[config.mk]
export PLATFORM = asap7
export DESIGN_NAME = alu_seq
export DESIGN_NICKNAME = d
export VERILOG_FILES = /design/src/rtl/alu_pkg.sv /design/src/rtl/alu_muldiv_iter.sv /design/src/rtl/alu_seq.sv
export SDC_FILE = /design/constraint.sdc
export NUM_CORES = 1
export LEC_CHECK = 0
export BUFFER_PORTS_ARGS = -buffer_cell BUFx2_ASAP7_75t_R
export CORE_MARGIN = 1
export CORE_UTILIZATION = 48
export CORNER = WC
export CTS_CLUSTER_DIAMETER = 50
export DETAILED_ROUTE_END_ITERATION = 10
export PLACE_DENSITY = 0.69
export SLEW_MARGIN = 10
export SYNTH_ARGS = -nofsm -noshare
export SYNTH_HDL_FRONTEND = slang
export SYNTH_SLANG_ARGS = --single-unit
export TNS_END_PERCENT = 5
[constraint.sdc]
# times in ps, capacitances in fF
create_clock -name clk -period 1300 [get_ports clk]
set_input_delay 325 -clock clk [delete_from_list [all_inputs] [get_ports clk]]
set_output_delay 325 -clock clk [all_outputs]
set_load 1 [all_outputs]
[src/rtl/alu_pkg.sv]
// Shared opcode encoding, sequencer states and helpers for the execute-stage ALU.
package alu_pkg;

    localparam logic [4:0] OP_ADD    = 5'b00000;
    localparam logic [4:0] OP_SUB    = 5'b10000;
    localparam logic [4:0] OP_AND    = 5'b00111;
    localparam logic [4:0] OP_OR     = 5'b00110;
    localparam logic [4:0] OP_XOR    = 5'b00100;
    localparam logic [4:0] OP_SLL    = 5'b00001;
    localparam logic [4:0] OP_SRL    = 5'b00101;
    localparam logic [4:0] OP_SRA    = 5'b10101;
    localparam logic [4:0] OP_SLT    = 5'b00010;
    localparam logic [4:0] OP_SLTU   = 5'b00011;
    localparam logic [4:0] OP_MUL    = 5'b01000;
    localparam logic [4:0] OP_MULH   = 5'b01001;
    localparam logic [4:0] OP_MULHSU = 5'b01010;
    localparam logic [4:0] OP_MULHU  = 5'b01011;
    localparam logic [4:0] OP_DIV    = 5'b01100;
    localparam logic [4:0] OP_DIVU   = 5'b01101;
    localparam logic [4:0] OP_REM    = 5'b01110;
    localparam logic [4:0] OP_REMU   = 5'b01111;

    typedef enum logic [1:0] {IDLE, MUL, DIV, FIX} state_t;

    // 01xxx is the whole multiply/divide block
    function automatic logic is_muldiv(input logic [4:0] op);
        return op[4:3] == 2'b01;
    endfunction

endpackage

[src/rtl/alu_muldiv_iter.sv]
// One-bit-per-cycle multiply / restoring-divide engine. Works on magnitudes and
// applies the result sign in FIX; op is opcode[2:0] of the MUL*/DIV*/REM* block.
module alu_muldiv_iter
    import alu_pkg::*;
#(
    parameter  int W   = 32,
    localparam int SHW = $clog2(W)
) (
    input  logic         clk,
    input  logic         rst,
    input  logic         kill,
    input  logic         start,
    input  logic [2:0]   op,
    input  logic [W-1:0] a,
    input  logic [W-1:0] b,
    output logic         idle,
    output logic         done,
    output logic [W-1:0] res
);

    state_t         state, nxt;
    logic [SHW-1:0] cnt;
    logic [2*W-1:0] acc, prod;
    logic [W-1:0]   mag_b, quo, rmd;
    logic [2:0]     op_q;
    logic           neg;

    logic           sa, sb;
    logic [W-1:0]   ma, mb, rem_nxt;
    logic [W:0]     sum, trial, diff;

    // Operand signedness: MULH both, MULHSU A only, DIV/REM both
    always_comb begin
        sa = a[W-1] && (op[2] ? !op[0] : (op[1] ^ op[0]));
        sb = b[W-1] && (op[2] ? !op[0] : (op[1:0] == 2'b01));
        ma = sa ? -a : a;
        mb = sb ? -b : b;
    end

    // acc = {high, low}: product while multiplying, {remainder, quotient} while dividing
    always_comb begin
        sum     = {1'b0, acc[2*W-1:W]} + (acc[0] ? {1'b0, mag_b} : '0);
        trial   = {acc[2*W-1:W], acc[W-1]};
        diff    = trial - {1'b0, mag_b};
        rem_nxt = diff[W] ? trial[W-1:0] : diff[W-1:0];
    end

    always_comb begin
        nxt = state;
        case (state)
            IDLE:    if (start) nxt = op[2] ? DIV : MUL;
            MUL,
            DIV:     if (cnt == SHW'(W-1)) nxt = FIX;
            FIX:     nxt = IDLE;
            default: nxt = IDLE;
        endcase
    end

    always_ff @(posedge clk) begin
        if (rst || kill) begin
            state <= IDLE;
            cnt   <= '0;
            acc   <= '0;
            mag_b <= '0;
            op_q  <= '0;
            neg   <= 1'b0;
        end else begin
            state <= nxt;
            case (state)
                IDLE: if (start) begin
                    cnt   <= '0;
                    acc   <= {{W{1'b0}}, ma};
                    mag_b <= mb;
                    op_q  <= op;
                    // remainder takes the dividend's sign, everything else the xor
                    neg   <= (op[2] && op[1]) ? sa : (sa ^ sb);
                end
                MUL: begin
                    acc <= {sum, acc[W-1:1]};
                    cnt <= cnt + 1'b1;
                end
                DIV: begin
                    acc <= {rem_nxt, acc[W-2:0], !diff[W]};
                    cnt <= cnt + 1'b1;
                end
                default: ;
            endcase
        end
    end

    always_comb begin
        prod = neg ? -acc : acc;
        quo  = neg ? -acc[W-1:0] : acc[W-1:0];
        rmd  = neg ? -acc[2*W-1:W] : acc[2*W-1:W];
        if (op_q[2])
            res = op_q[1] ? rmd : quo;
        else
            res = (op_q[1:0] == 2'b00) ? prod[W-1:0] : prod[2*W-1:W];
    end

    assign idle = state == IDLE;
    assign done = state == FIX;

endmodule

[src/rtl/alu_seq.sv]
// Handshaked execute-stage ALU: single-cycle ops and division special cases
// resolve at accept, MUL*/DIV*/REM* go through the iterative engine.
module alu_seq
    import alu_pkg::*;
#(
    parameter  int W   = 32,
    localparam int SHW = $clog2(W)
) (
    input  logic         clk,
    input  logic         rst,
    input  logic         in_valid,
    output logic         in_ready,
    input  logic [W-1:0] A,
    input  logic [W-1:0] B,
    input  logic [4:0]   opcode,
    input  logic         flush,
    output logic         out_valid,
    input  logic         out_ready,
    output logic [W-1:0] Y,
    output logic         zero
);

    logic         accept, direct, special, div_op, by0, ovf, start;
    logic         eng_idle, eng_done;
    logic [W-1:0] eng_res, alu_y, spec_y, load_y;

    assign in_ready = eng_idle && (!out_valid || out_ready);
    assign accept   = in_valid && in_ready;

    // RISC-V divide corner cases never enter the engine
    assign div_op  = opcode[4:2] == 3'b011;
    assign by0     = B == '0;
    assign ovf     = !opcode[0] && (A == {1'b1, {(W-1){1'b0}}}) && (B == '1);
    assign special = div_op && (by0 || ovf);
    assign spec_y  = by0 ? (opcode[1] ? A : '1) : (opcode[1] ? '0 : A);
    assign direct  = !is_muldiv(opcode) || special;
    assign start   = accept && !direct && !flush;

    always_comb begin
        alu_y = A + B;
        case (opcode)
            OP_SUB:  alu_y = A - B;
            OP_AND:  alu_y = A & B;
            OP_OR:   alu_y = A | B;
            OP_XOR:  alu_y = A ^ B;
            OP_SLL:  alu_y = A << B[SHW-1:0];
            OP_SRL:  alu_y = A >> B[SHW-1:0];
            OP_SRA:  alu_y = $signed(A) >>> B[SHW-1:0];
            OP_SLT:  alu_y = {{(W-1){1'b0}}, $signed(A) < $signed(B)};
            OP_SLTU: alu_y = {{(W-1){1'b0}}, A < B};
            default: ;
        endcase
    end

    assign load_y = eng_done ? eng_res : (special ? spec_y : alu_y);

    alu_muldiv_iter #(.W(W)) u_iter (
        .clk   (clk),
        .rst   (rst),
        .kill  (flush),
        .start (start),
        .op    (opcode[2:0]),
        .a     (A),
        .b     (B),
        .idle  (eng_idle),
        .done  (eng_done),
        .res   (eng_res)
    );

    // Engine completion cannot coincide with an accept since in_ready is low in FIX
    always_ff @(posedge clk) begin
        if (rst || flush) begin
            out_valid <= 1'b0;
            Y         <= '0;
            zero      <= 1'b1;
        end else if (eng_done || (accept && direct)) begin
            out_valid <= 1'b1;
            Y         <= load_y;
            zero      <= load_y == '0;
        end else if (out_ready) begin
            out_valid <= 1'b0;
        end
    end

endmodule

Yosys cells after proc, flatten, opt, wreduce, memory -nomap -nowiden
Index checks and enable logic that the tools add are counted.
{ "totals": {"output_inout_bits": 35, "register_bits": 141} }
{ "classes": {"n_reduce_logical": 34, "add_sub_neg": 10, "magnitude_cmp": 2, "eq_ne": 20, "n_bitwise": 5, "muxes": 29, "shifts": 3} }
{ "ops": {"columns": ["cell", "count"], "rows": [
  ["32-bit 2-to-1 mux", 14],
  ["32-bit one-hot mux with 9 select lines", 1],
  ["64-bit one-hot mux with 3 select lines", 1],
  ["64-bit 2-to-1 mux", 2],
  ["32-bit negation", 4],
  ["32-bit equality test, second input constant", 2],
  ["32-bit zero test", 2],
  ["32-bit less-than comparator", 2],
  ["64-bit negation", 1],
  ["32-bit by 33-bit adder with 33-bit output", 1],
  ["33-bit by 32-bit subtractor with 33-bit output", 1],
  ["32-bit adder", 1],
  ["32-bit AND", 1],
  ["32-bit OR", 1],
  ["32-bit by 5-bit << shifter with 32-bit output", 1],
  ["32-bit by 5-bit >> shifter with 32-bit output", 1],
  ["32-bit by 5-bit >>> shifter with 32-bit output", 1],
  ["32-bit subtractor", 1],
  ["32-bit bitwise XOR", 1],
  ["5-bit by 3-bit equality test with 1-bit output, second input constant", 4],
  ["5-bit equality test, second input constant", 3],
  ["1-bit logical AND", 11],
  ["5-bit by 2-bit equality test with 1-bit output, second input constant", 2],
  ["5-bit one-hot mux with 2 select lines", 1],
  ["19 further kinds", 43]
]} }

Longest topological paths before layout
Gate-level depths: netlist of the first run.
{ "logic_depth": {"depth_word": 11, "depth_mapped": 25, "mapped_depth_nobuf": 16} }

Modules after synthesis
From an unflattened synthesis of the first run, not the netlist that was laid out.
{ "unflattened": {"cells_unflattened": 4042, "hier_area_um2": 442.109} }
{ "by_module_without_submodules": {"columns": ["module", "cells_each", "area_per_inst_um2", "n_inst", "seq_area_each_um2"], "rows": [
  ["alu_muldiv_iter", 2088, 236.298, 1, 31.201],
  ["alu_seq", 1954, 205.811, 1, 9.914]
]} }

Worst setup path after synthesis of the first run
OpenSTA, ideal clock, no wires.
{ "synth_timing": {"path_type": "register to register", "start": "reg u_iter.acc[0]", "end": "reg u_iter.acc[61]", "n_path_buf": 9, "t_arrival_ps": 1284.8, "synth_period_minus_slack_ps": 1293.2, "required_time_ps": 1291.5, "path_stages_with_launch": 26, "path_slack_ps": 6.8, "cell_sequence": "DFFHQNx1 > BUFx2 > BUFx2 > BUFx2 > BUFx2 > BUFx2 > BUFx2 > BUFx2 > BUFx2 > OR3x1 > INVx1 > FAx1 > AO21x1 > AO221x1 > OA211x2 > OR5x1 > AOI21x1 > OA21x2 > OR3x1 > AOI211x1 > OR2x2 > OA21x2 > XNOR2x2 > AO221x1 > OA211x2 > BUFx2"} }
{ "synth_between": {"elab_chain_cells": 3} }
{ "synth_rtl": {"columns": ["item", "line", "source"], "rows": [
  ["from (decl)", "alu_muldiv_iter.sv:23", "logic [2*W-1:0] acc, prod;"],
  ["from (signal assigned)", "alu_muldiv_iter.sv:72", "acc <= {{W{1'b0}}, ma};"],
  ["from (signal assigned)", "alu_muldiv_iter.sv:79", "acc <= {sum, acc[W-1:1]};"],
  ["from (signal assigned)", "alu_muldiv_iter.sv:83", "acc <= {rem_nxt, acc[W-2:0], !diff[W]};"],
  ["32-bit 2-to-1 mux", "alu_muldiv_iter.sv:42", "sum = {1'b0, acc[2*W-1:W]} + (acc[0] ? {1'b0, mag_b} : '0);"],
  ["32-bit by 33-bit adder with 33-bit output", "alu_muldiv_iter.sv:42", null],
  ["64-bit one-hot mux with 3 select lines", "alu_muldiv_iter.sv:69", "case (state)"]
]} }
Every way passes these cells.
A chain may end at the register's enable or synchronous reset.

Final worst setup path of the first run
{ "layout_timing": {"start": "in B[1]", "end": "reg zero"} }
{ "layout_between": {"elab_chain_cells": 7} }
{ "layout_rtl": {"columns": ["item", "line", "source"], "rows": [
  ["from (decl)", "alu_seq.sv:14", "input logic [W-1:0] B,"],
  ["parallel branches: the longest is 7 deep, another holds 32-bit adder", null, null],
  ["to (signal assigned)", "alu_seq.sv:75", "zero <= 1'b1;"],
  ["to (signal assigned)", "alu_seq.sv:79", "zero <= load_y == '0;"],
  ["to (decl)", "alu_seq.sv:20", "output logic zero"]
]} }
Parallel ways; which one is timed is not known.

==> results.py, run 1 <==
metrics = {
    "layout": {
        "nets": 3606,
        "drive_above_1_share": 0.427,
        "n_antenna_cell": 0,
        "nFillCells": 4692,
        "syn2layout_area_growth_pct": -0.131,
    },
    "logic_synthesis": {
        "ys.flop_type": "DFFHQNx1",
        "ys_seq_area_frac": 0.100,
        "yosys.cell_types.count": 44,
        "syn_area_per_cell_um2": 0.110,
        "syn_inst": 3743,
        "yosysWarnings": 1,
        "syn-num-nets": 3821,
        "ys_ff_latch": 141,
        "syn_area_um2": 411,
        "async_reset_ff_frac": 0,
    },
    "clocking": {
        "clock_latency_ps": 127,
        "clk_root_buffer_cell": "BUFx8",
        "numClockSinks": 141,
        "cts_resized": 0,
        "cts_setup_buffers": 0,
        "path_clk_slew_ps": 20,
        "ctsHoldBuffers": 0,
        "cts_tree": "done",
        "cts_buffers": 17,
        "clockBufferDepth": 2,
        "htreeDepth": 4,
    },
    "power": {
        "power.switching_uw": 189,
        "pwr-share-comb": 0.508,
        "seq_power_share": 0.221,
        "internal-power_uw": 306,
        "p_sw_frac": 0.377,
        "leakage_nw": 5340,
        "clkPwrFrac": 0.271,
        "peakVddDrop_v": 0.00101,
        "power_density_nw_per_um2": 1220,
        "total_power_uw": 500,
    },
    "grt": {
        "m3_usage": 0.324,
        "grt.total_usage": 0.169,
        "grt_pass1_vias": 30963,
        "grt_start_max_net_pins": 72,
        "grt_pass1_wl_um": 19800,
        "overflow": 0,
        "grt-busiest-layer": "M2",
        "grt_use_m4": 0.0792,
        "use_m2": 0.371,
    },
    "detailed_routing": {
        "wl_per_cell_um": 3.74,
        "vias": 37937,
        "vias_per_cell": 9.95,
        "drc_errors": 0,
        "antenna_left": 0,
        "first_pass_iters": 7,
        "drt_wl_total_um": 14200,
        "drt_iter0_drc": 1350,
    },
    "floorplanning": {
        "core_area_um2": 852,
        "dieArea_um2": 977,
        "start_util": 0.482,
        "io_pins": 109,
        "fp-row-count": 108,
        "fp.dieW_um": 31.3,
        "die_y_um": 31.3,
    },
    "worst_setup_path": {
        "cp.required_ps": 1405,
        "crit_type": "in2reg",
        "slowest_delay_ps": 80,
        "start_kind": "input pin",
        "path_buf_inv": 3,
        "critPathTopFamily": "compound AO/OA/AOI/OAI gates",
        "cpMostUsedCell": "OA211x2",
        "endpoint_kind": "flop",
        "cp_data_arrival_time_ps": 1168,
        "cp_cell_sequence": "BUFx4, BUFx6f, BUFx5, NOR2x1, AO21x1, AO21x1, AO221x1, OA33x2, OA22x2, OA211x2, OA211x2, OA21x2, OA21x2, OA211x2, AND5x1, AO31x2",
        "path_max_fanout": 42,
        "cp_slowest_cell": "BUFx5",
    },
    "sta": {
        "finalSetupTns_ps": 0,
        "worstMarginPinSlew_ps": 308,
        "skew_ps": 15.9,
        "rsz0062_at_grt": "no",
        "hold_violations": 0,
        "finalWorstPathRequiredPeriod_ps": 1063,
        "max_freq_ghz": 0.940,
        "timing.slew.headroom": 0.0364,
        "final_max_slew_viol_count": 0,
        "finalSetupViolations": 0,
        "period_share": 0.818,
    },
    "placement": {
        "place.gp.congestion": 0.741,
        "numPortBuffers": 108,
        "dp_hpwl_um": 11100,
    },
    "outcome": {
        "status": "completed",
    },
    "run": {
        "cap_violations": 0,
    },
    "worst_hold_path": {
        "min_path_type": "reg2reg",
    },
}
==> state kept, by name (all words and copies together), names as in the netlist <==
register / count
u_iter.mag_b: 32
zero: 1
u_iter.cnt: 5
out_valid: 1
u_iter.neg: 1
u_iter.acc: 64
u_iter.state: 2
Y: 32
u_iter.op_q: 3
==> layer usage <==
| layer | up-vias | wire length, um |
|---|---|---|
| M2 | 20418 | 4470 |
| M6 | 16 | 40 |
| M3 | 3934 | 6500 |
| M5 | 46 | 641 |
| M7 | - | 26 |
| M1 | 13005 | - |
| M4 | 518 | 2570 |
==> synth_stat cells (3+ instances only) <==
cell	n	area, um^2
AO32x1	39	4.55
NOR2x1	144	12.6
DFFHQNx1	141	41.1
OR5x1	12	1.40
AOI221x1	8	1.63
XNOR2x2	296	47.5
AO21x1	378	33.1
AND2x2	234	20.5
NAND3x1	5	0.802
AO222x2	14	2.45
AO211x2	5	1.17
OA22x2	38	5.54
OA222x2	9	1.57
AO22x1	50	6.56
AND5x1	26	3.03
MAJx2	95	12.5
INVx1	234	10.2
NAND2x1	250	21.9
OA211x2	202	23.6
AO221x1	104	15.2
AO31x2	10	2.33
BUFx3	6	0.525
AOI211x1	40	7.00
OR4x1	39	3.98
OR2x2	79	6.91
NOR3x1	3	0.481
AOI21x1	80	9.33
OR3x1	153	13.4
XOR2x2	52	8.34
OAI22x1	12	1.75
AOI22x1	22	3.21
AND3x1	128	11.2
BUFx2	412	30.0
AND4x1	82	8.37
FAx1	4	0.816
OA21x2	243	24.8
OAI21x1	83	9.68
==> power by group through the flow <==
stage	Sequential, mW	Clock [mW]	Combinational (mW)
finish	0.111	0.136	0.254
global placement	0.114	0	0.247
floorplan	0.110	0	0.214
detailed placement	0.114	0	0.247
global route	0.111	0.140	0.259
CTS	0.111	0.136	0.248
==> final timing paths <==
check                      from    end  slack (ps)  depth (start not counted)
setup reg to reg  u_iter.acc[0]   zero         252                         13
hold reg to reg           Y[15]  Y[15]          91                          1
setup / recovery           B[1]   zero         237                         16
hold / removal            Y[15]  Y[15]          91                          1
==> stage by stage <==
step                hold WS [ps]   util  setup slack, ps  instance area, um^2  instances
floorplan                   82.5      -             6.78                  411       3743
global placement            88.2  0.472              151                  402       3780
detailed placement          88.9  0.472              146                  402       3780
CTS                         89.7  0.481              266                  410       3812
global route                91.7  0.481              231                  410       3812
finish                      90.6  0.481              237                  410       3812
==> layout by cell type (no fill, tap or decap), types with 5 or more instances in the layout <==
cell type	n
AND2x2	234
AND3x1	128
AND4x1	82
AND5x1	26
AO211x2	5
AO21x1	378
AO221x1	104
AO222x2	14
AO22x1	50
AO31x2	10
AO32x1	39
AOI211x1	40
AOI21x1	80
AOI221x1	8
AOI22x1	22
BUFx16f	16
BUFx2	161
BUFx3	11
BUFx5	10
DFFHQNx1	137
INVx1	231
INVx5	5
MAJx2	95
NAND2x1	250
NAND3x1	5
NOR2x1	144
OA211x2	202
OA21x2	243
OA222x2	9
OA22x2	38
OAI21x1	83
OAI22x1	12
OR2x2	79
OR3x1	153
OR4x1	39
OR5x1	12
XNOR2x2	296
XOR2x2	52
==> kinds of logic (layout without fill, tap and decap cells) <==
| logic type | count (synthesis) | count (layout) | synth area share |
|---|---|---|---|
| AOI/OAI and AO/OA | 1346 | 1346 | 0.377 |
| and+or+nand+nor | 1156 | 1156 | 0.255 |
| buffers and inverters | 653 | 451 | 0.0995 |
| xor gates and xnor gates | 348 | 348 | 0.136 |
| DFF | 141 | 141 | 0.100 |
| adders and majority gates | 99 | 99 | 0.0323 |
==> cell type report <==
class / count / area [um^2] / area share
well taps: 271 / 7.90 / 0.0193
clock inverters: 11 / 1.81 / 0.00441
flip-flops and latches: 141 / 41.2 / 0.100
inverters: 235 / 10.3 / 0.0252
clock buffers: 21 / 5.99 / 0.0146
repair buffers: 184 / 14.2 / 0.0346
multi-input cells: 2949 / 329 / 0.801
Power figures use the tool's default switching activity.
==> run 2, diff against run 1 <==
==> constraint.sdc (replaced) <==
# times in ps, capacitances in fF
create_clock -name clk -period 915 [get_ports clk]
set_input_delay 228.75 -clock clk [delete_from_list [all_inputs] [get_ports clk]]
set_output_delay 228.75 -clock clk [all_outputs]
set_load 1 [all_outputs]
==> run 2 against run 1 <==
Cell area rose by 12%. Largest cell class unchanged. Critical path depth down 1. Sequential share of layout area is 1.0 points lower. Total power is 55% higher. Critical path type is now reg2reg. Die area is the same. Combinational power up 59%. Worst hold slack worse by 2.9 ps.
==> results.py, run 2 (synthesis gave the netlist of run 1 again) <==
metrics = {
    "grt": {
        "grt_pass1_wl_um": 20700,
        "overflow": 0,
        "grt.total_usage": 0.176,
        "grt_pass1_vias": 33218,
        "grt_start_max_net_pins": 53,
    },
    "run": {
        "cap_violations": 0,
    },
    "floorplanning": {
        "core_area_um2": 852,
        "start_util": 0.482,
        "die_y_um": 31.3,
        "fp-row-count": 108,
        "fp.dieW_um": 31.3,
        "io_pins": 109,
        "dieArea_um2": 977,
    },
    "sta": {
        "worstMarginPinSlew_ps": 265,
        "period_share": 0.988,
        "skew_ps": 12.2,
        "final_max_slew_viol_count": 0,
        "max_freq_ghz": 1.11,
        "holdWs_ps": 87.7,
        "hold_violations": 0,
        "timing.slew.headroom": 0.171,
        "finalWorstPathRequiredPeriod_ps": 904,
        "finalSetupTns_ps": 0,
        "finalSetupViolations": 0,
    },
    "worst_setup_path": {
        "slowest_delay_ps": 92,
        "cp_cell_sequence": "BUFx3, AND4x1, AND5x2, AND5x1, BUFx2, AND3x1, AO21x1, NAND2x1, XNOR2x2, NAND2x1, AND4x1, AO221x1, AND5x1, AND5x1, AO31x2",
        "critPathTopFamily": "simple AND/OR/NAND/NOR gates",
        "cp.required_ps": 1014,
        "cpMostUsedCell": "AND5x1",
        "crit_type": "reg2reg",
        "endpoint_kind": "flop",
        "r2r_start": "u_iter.acc[0]",
        "start_kind": "flop",
        "cp_data_arrival_time_ps": 1003,
        "critPathLaunch": "u_iter.acc[0]",
        "cp_slowest_cell": "DFFHQNx3",
        "path_buf_inv": 2,
        "path_max_fanout": 8,
    },
    "clocking": {
        "cts_tree": "done",
        "clk_root_buffer_cell": "BUFx8",
        "numClockSinks": 141,
        "ctsHoldBuffers": 0,
        "cts_buffers": 17,
        "path_clk_slew_ps": 22,
        "htreeDepth": 4,
        "clockBufferDepth": 2,
        "clock_latency_ps": 124,
    },
    "power": {
        "seq_power_share": 0.201,
        "pwr-share-comb": 0.523,
        "power.switching_uw": 276,
        "internal-power_uw": 493,
        "peakVddDrop_v": 0.00159,
        "leakage_nw": 6220,
        "clkPwrFrac": 0.276,
        "p_sw_frac": 0.356,
        "power_density_nw_per_um2": 1690,
    },
    "layout": {
        "reg_top3": "u_iter.acc (64), Y (32), u_iter.mag_b (32)",
        "final_cell_mix": "BUFx2, AO21x1, XNOR2x2, NAND2x1, OA21x2",
        "largest_reg_flops": 64,
        "syn2layout_area_growth_pct": 11.5,
        "stdcell_count": 4394,
        "n_antenna_cell": 0,
        "nFillCells": 4775,
        "nets": 4188,
        "largest_register": "u_iter.acc",
        "drive_above_1_share": 0.508,
        "layout_commonest_cell": "BUFx2",
    },
    "detailed_routing": {
        "drc_errors": 0,
        "vias": 40341,
        "m3RoutedLength_um": 6570,
        "vias_per_cell": 9.18,
        "top_layer": "M7",
        "drt_wl_total_um": 14800,
        "wl_m2_um": 4680,
        "first_pass_iters": 7,
        "wl_m4_um": 2770,
        "drt_iter0_drc": 1364,
        "wl_per_cell_um": 3.36,
        "antenna_left": 0,
    },
    "placement": {
        "numPortBuffers": 108,
        "dp.cells": 4355,
        "dp_hpwl_um": 12200,
        "place.gp.congestion": 0.740,
    },
    "worst_hold_path": {
        "hp-start": "Y[7]",
        "min_path_type": "reg2reg",
    },
    "outcome": {
        "status": "completed",
    },
}
run 2: area by class of cell:
| type | instances | area [um^2] | area share |
|---|---|---|---|
| Clock buffer | 25 | 7.42 | 0.0162 |
| Multi-Input combinational cell | 2949 | 329 | 0.718 |
| Clock inverter | 7 | 0.875 | 0.00191 |
| Sequential cell | 141 | 41.2 | 0.0900 |
| Inverter | 235 | 10.3 | 0.0226 |
| Timing Repair Buffer | 766 | 61.3 | 0.134 |
| Tap cell | 271 | 7.90 | 0.0173 |
run 2: path summary, 6_finish.rpt:
kind         endpoint  slack, ps  cells after the start
min reg2reg      Y[7]         88                      1
max reg2reg      zero         11                     15
max              zero         11                     15
min              Y[7]         88                      1
run 2: routing by layer:
layer  global-route usage  vias up
M1                      -    14169
M2                  0.396    21403
M3                  0.329     4184
M4                 0.0846      523
M5                 0.0513       60
M6                0.00403        2
M7                0.00132        -
run 2: metrics by stage:
step | utilization | worst slack (ps) | power, mW | area, um^2
2_1_floorplan | - | -168 | 0.458 | 412
3_3_place_gp | 0.527 | -48.3 | 0.553 | 449
3_5_place_dp | 0.527 | -50.2 | 0.555 | 449
4_1_cts | 0.537 | 5.45 | 0.766 | 457
5_1_grt | 0.538 | -0.165 | 0.789 | 458
6_report | 0.538 | 11.1 | 0.775 | 458
run 2: power by group through the flow:
stage                     logic (mW)  clock network (mW)  registers [mW]
after CTS                      0.396               0.214           0.155
after global routing           0.414               0.219           0.156
after detailed placement       0.395                   0           0.160
after global placement         0.394                   0           0.160
final                          0.405               0.214           0.155
after floorplan                0.302                   0           0.157
run 2: repair_timing:
item	in CTS	in global routing
hold endpoints to repair	0	0
setup buffers	0	7
endpoints found under the setup margin	0	3
resized for setup	0	3
run 2: worst register-to-register path, stage by stage (launching register included):
cell      delay, ps
DFFHQNx3         92
BUFx3            42
AND4x1           69
AND5x2           75
AND5x1           72
BUFx2            52
AND3x1           74
AO21x1           51
NAND2x1          19
XNOR2x2          43
NAND2x1          18
AND4x1           64
AO221x1          48
AND5x1           62
AND5x1           65
AO31x2           33
==> run 3, diff against run 2 <==
--- a/config.mk
+++ b/config.mk
@@ -5,7 +5,7 @@
 export SDC_FILE = /design/constraint.sdc
 export NUM_CORES = 1
 export LEC_CHECK = 0
-export BUFFER_PORTS_ARGS = -buffer_cell BUFx2_ASAP7_75t_R
+export BUFFER_PORTS_ARGS = -buffer_cell BUFx4_ASAP7_75t_R
 export CORE_MARGIN = 1
 export CORE_UTILIZATION = 48
 export CORNER = WC
==> run 3 against run 2 <==
Flip-flop and latch count did not move. Wire length fell by 0.12%. Utilization rose by 0.23 points. Total power fell by 0.62%. Clock power fell by 3%. Non-clock buffer count fell by 24. Via count barely moved. Clock skew rose by 6.0 ps. Die area did not move.
==> results.py, run 3 (synthesis gave the netlist of run 1 again) <==
metrics = {
    "layout": {
        "largest_reg_flops": 64,
        "final_cell_area_um2": 460,
        "nets": 4164,
        "layout_commonest_cell": "BUFx2",
        "reg_top3": "u_iter.acc (64), Y (32), u_iter.mag_b (32)",
        "largest_register": "u_iter.acc",
        "n_antenna_cell": 0,
        "syn2layout_area_growth_pct": 12.0,
        "final_cell_mix": "BUFx2, AO21x1, XNOR2x2, NAND2x1, OA21x2",
        "drive_above_1_share": 0.505,
    },
    "floorplanning": {
        "fp.dieW_um": 31.3,
        "dieArea_um2": 977,
        "die_y_um": 31.3,
        "fp-row-count": 108,
        "start_util": 0.482,
        "io_pins": 109,
        "core_area_um2": 852,
    },
    "grt": {
        "grt_start_max_net_pins": 56,
        "grt.total_usage": 0.176,
        "overflow": 0,
        "grt_pass1_wl_um": 20700,
        "grt_pass1_vias": 33267,
    },
    "sta": {
        "finalSetupViolations": 0,
        "finalWorstPathRequiredPeriod_ps": 895,
        "timing.slew.headroom": 0.167,
        "worstMarginPinSlew_ps": 266,
        "holdWs_ps": 87.3,
        "skew_ps": 18.2,
        "hold_violations": 0,
        "setup_ws_ps": 20.0,
        "final_max_slew_viol_count": 0,
        "rsz0062_at_grt": "yes",
        "period_share": 0.978,
        "max_freq_ghz": 1.12,
    },
    "power": {
        "total_power_uw": 770,
        "peakVddDrop_v": 0.00162,
        "leakage_nw": 6290,
        "power_density_nw_per_um2": 1670,
    },
    "placement": {
        "place.gp.congestion": 0.726,
        "dp_hpwl_um": 12000,
        "post_dp_cell_area_um2": 450,
        "numPortBuffers": 108,
        "dp_slack_ps": -65.3,
    },
    "clocking": {
        "cts_tree": "done",
        "clk_root_buffer_cell": "BUFx8",
        "cts_buffers": 17,
        "numClockSinks": 141,
        "path_clk_slew_ps": 21,
        "ctsHoldBuffers": 0,
        "clockBufferDepth": 2,
        "htreeDepth": 4,
        "clock_latency_ps": 130,
    },
    "detailed_routing": {
        "drc_errors": 0,
        "wl_m2_um": 4680,
        "vias_per_cell": 9.22,
        "antenna_left": 0,
        "drt_iter0_drc": 1137,
        "wl_per_cell_um": 3.38,
        "vias": 40304,
        "first_pass_iters": 4,
        "m3RoutedLength_um": 6580,
        "wl_m4_um": 2860,
        "drt_wl_total_um": 14800,
    },
    "worst_setup_path": {
        "start_kind": "flop",
        "crit_type": "reg2reg",
        "path_max_fanout": 8,
        "endpoint_kind": "flop",
        "cp_data_arrival_time_ps": 993,
        "cp.required_ps": 1013,
    },
    "worst_hold_path": {
        "min_path_type": "reg2reg",
    },
    "outcome": {
        "status": "completed",
    },
    "run": {
        "cap_violations": 0,
    },
}
-- run 3: worst paths after layout --
path                               startpoint     to  slack (ps)  cells after the start
worst min register to register          Y[15]  Y[15]          87                      1
worst max-delay path            u_iter.acc[2]   zero          20                     14
worst max register to register  u_iter.acc[2]   zero          20                     14
worst min-delay path                    Y[15]  Y[15]          87                      1
-- run 3: layout make-up --
type | instances | area [um^2]
clock buffer | 19 | 6.18
tap | 271 | 7.90
sequential | 141 | 41.2
inverter | 235 | 10.4
fill | 4703 | 392
timing repair buffer | 742 | 62.2
multi-input combinational | 2949 | 329
clock inverter | 13 | 3.37
-- run 3: metrics by stage --
step	util	instances	TNS [ps]
after floorplan	-	3743	-2400
after global placement	0.528	4330	-2149
after detailed placement	0.528	4330	-2676
after CTS	0.539	4362	0
after global routing	0.540	4370	-0.906
final	0.540	4370	0
-- run 3: timing repair --
item,CTS,global route
setup endpoints to repair,0,2
setup buffers,0,8
gates resized for setup,0,1
-- run 3: worst max-delay path, stage by stage, from the launching register on --
cell,delay (ps)
DFFHQNx1,98
AND4x1,72
AND5x1,81
AND5x1,73
BUFx2,52
AND4x1,90
AO21x1,43
XNOR2x2,35
OA21x2,29
OA22x2,41
OA22x2,41
AND4x1,47
AND5x1,59
AND5x1,65
AO31x2,33
-- run 3: layer usage --
layer	GRT usage	part of all wire
M6	0.00352	0.0041
M3	0.329	0.45
M7	0.00109	0.00075
M4	0.0893	0.19
M5	0.0436	0.039
M2	0.397	0.32
-- run 3: where the power goes --
group | total, mW | internal, mW | switching (mW)
Clock | 0.208 | 0.125 | 0.0830
Combinational | 0.407 | 0.204 | 0.197
Sequential | 0.155 | 0.150 | 0.00466
Total | 0.770 | 0.479 | 0.285
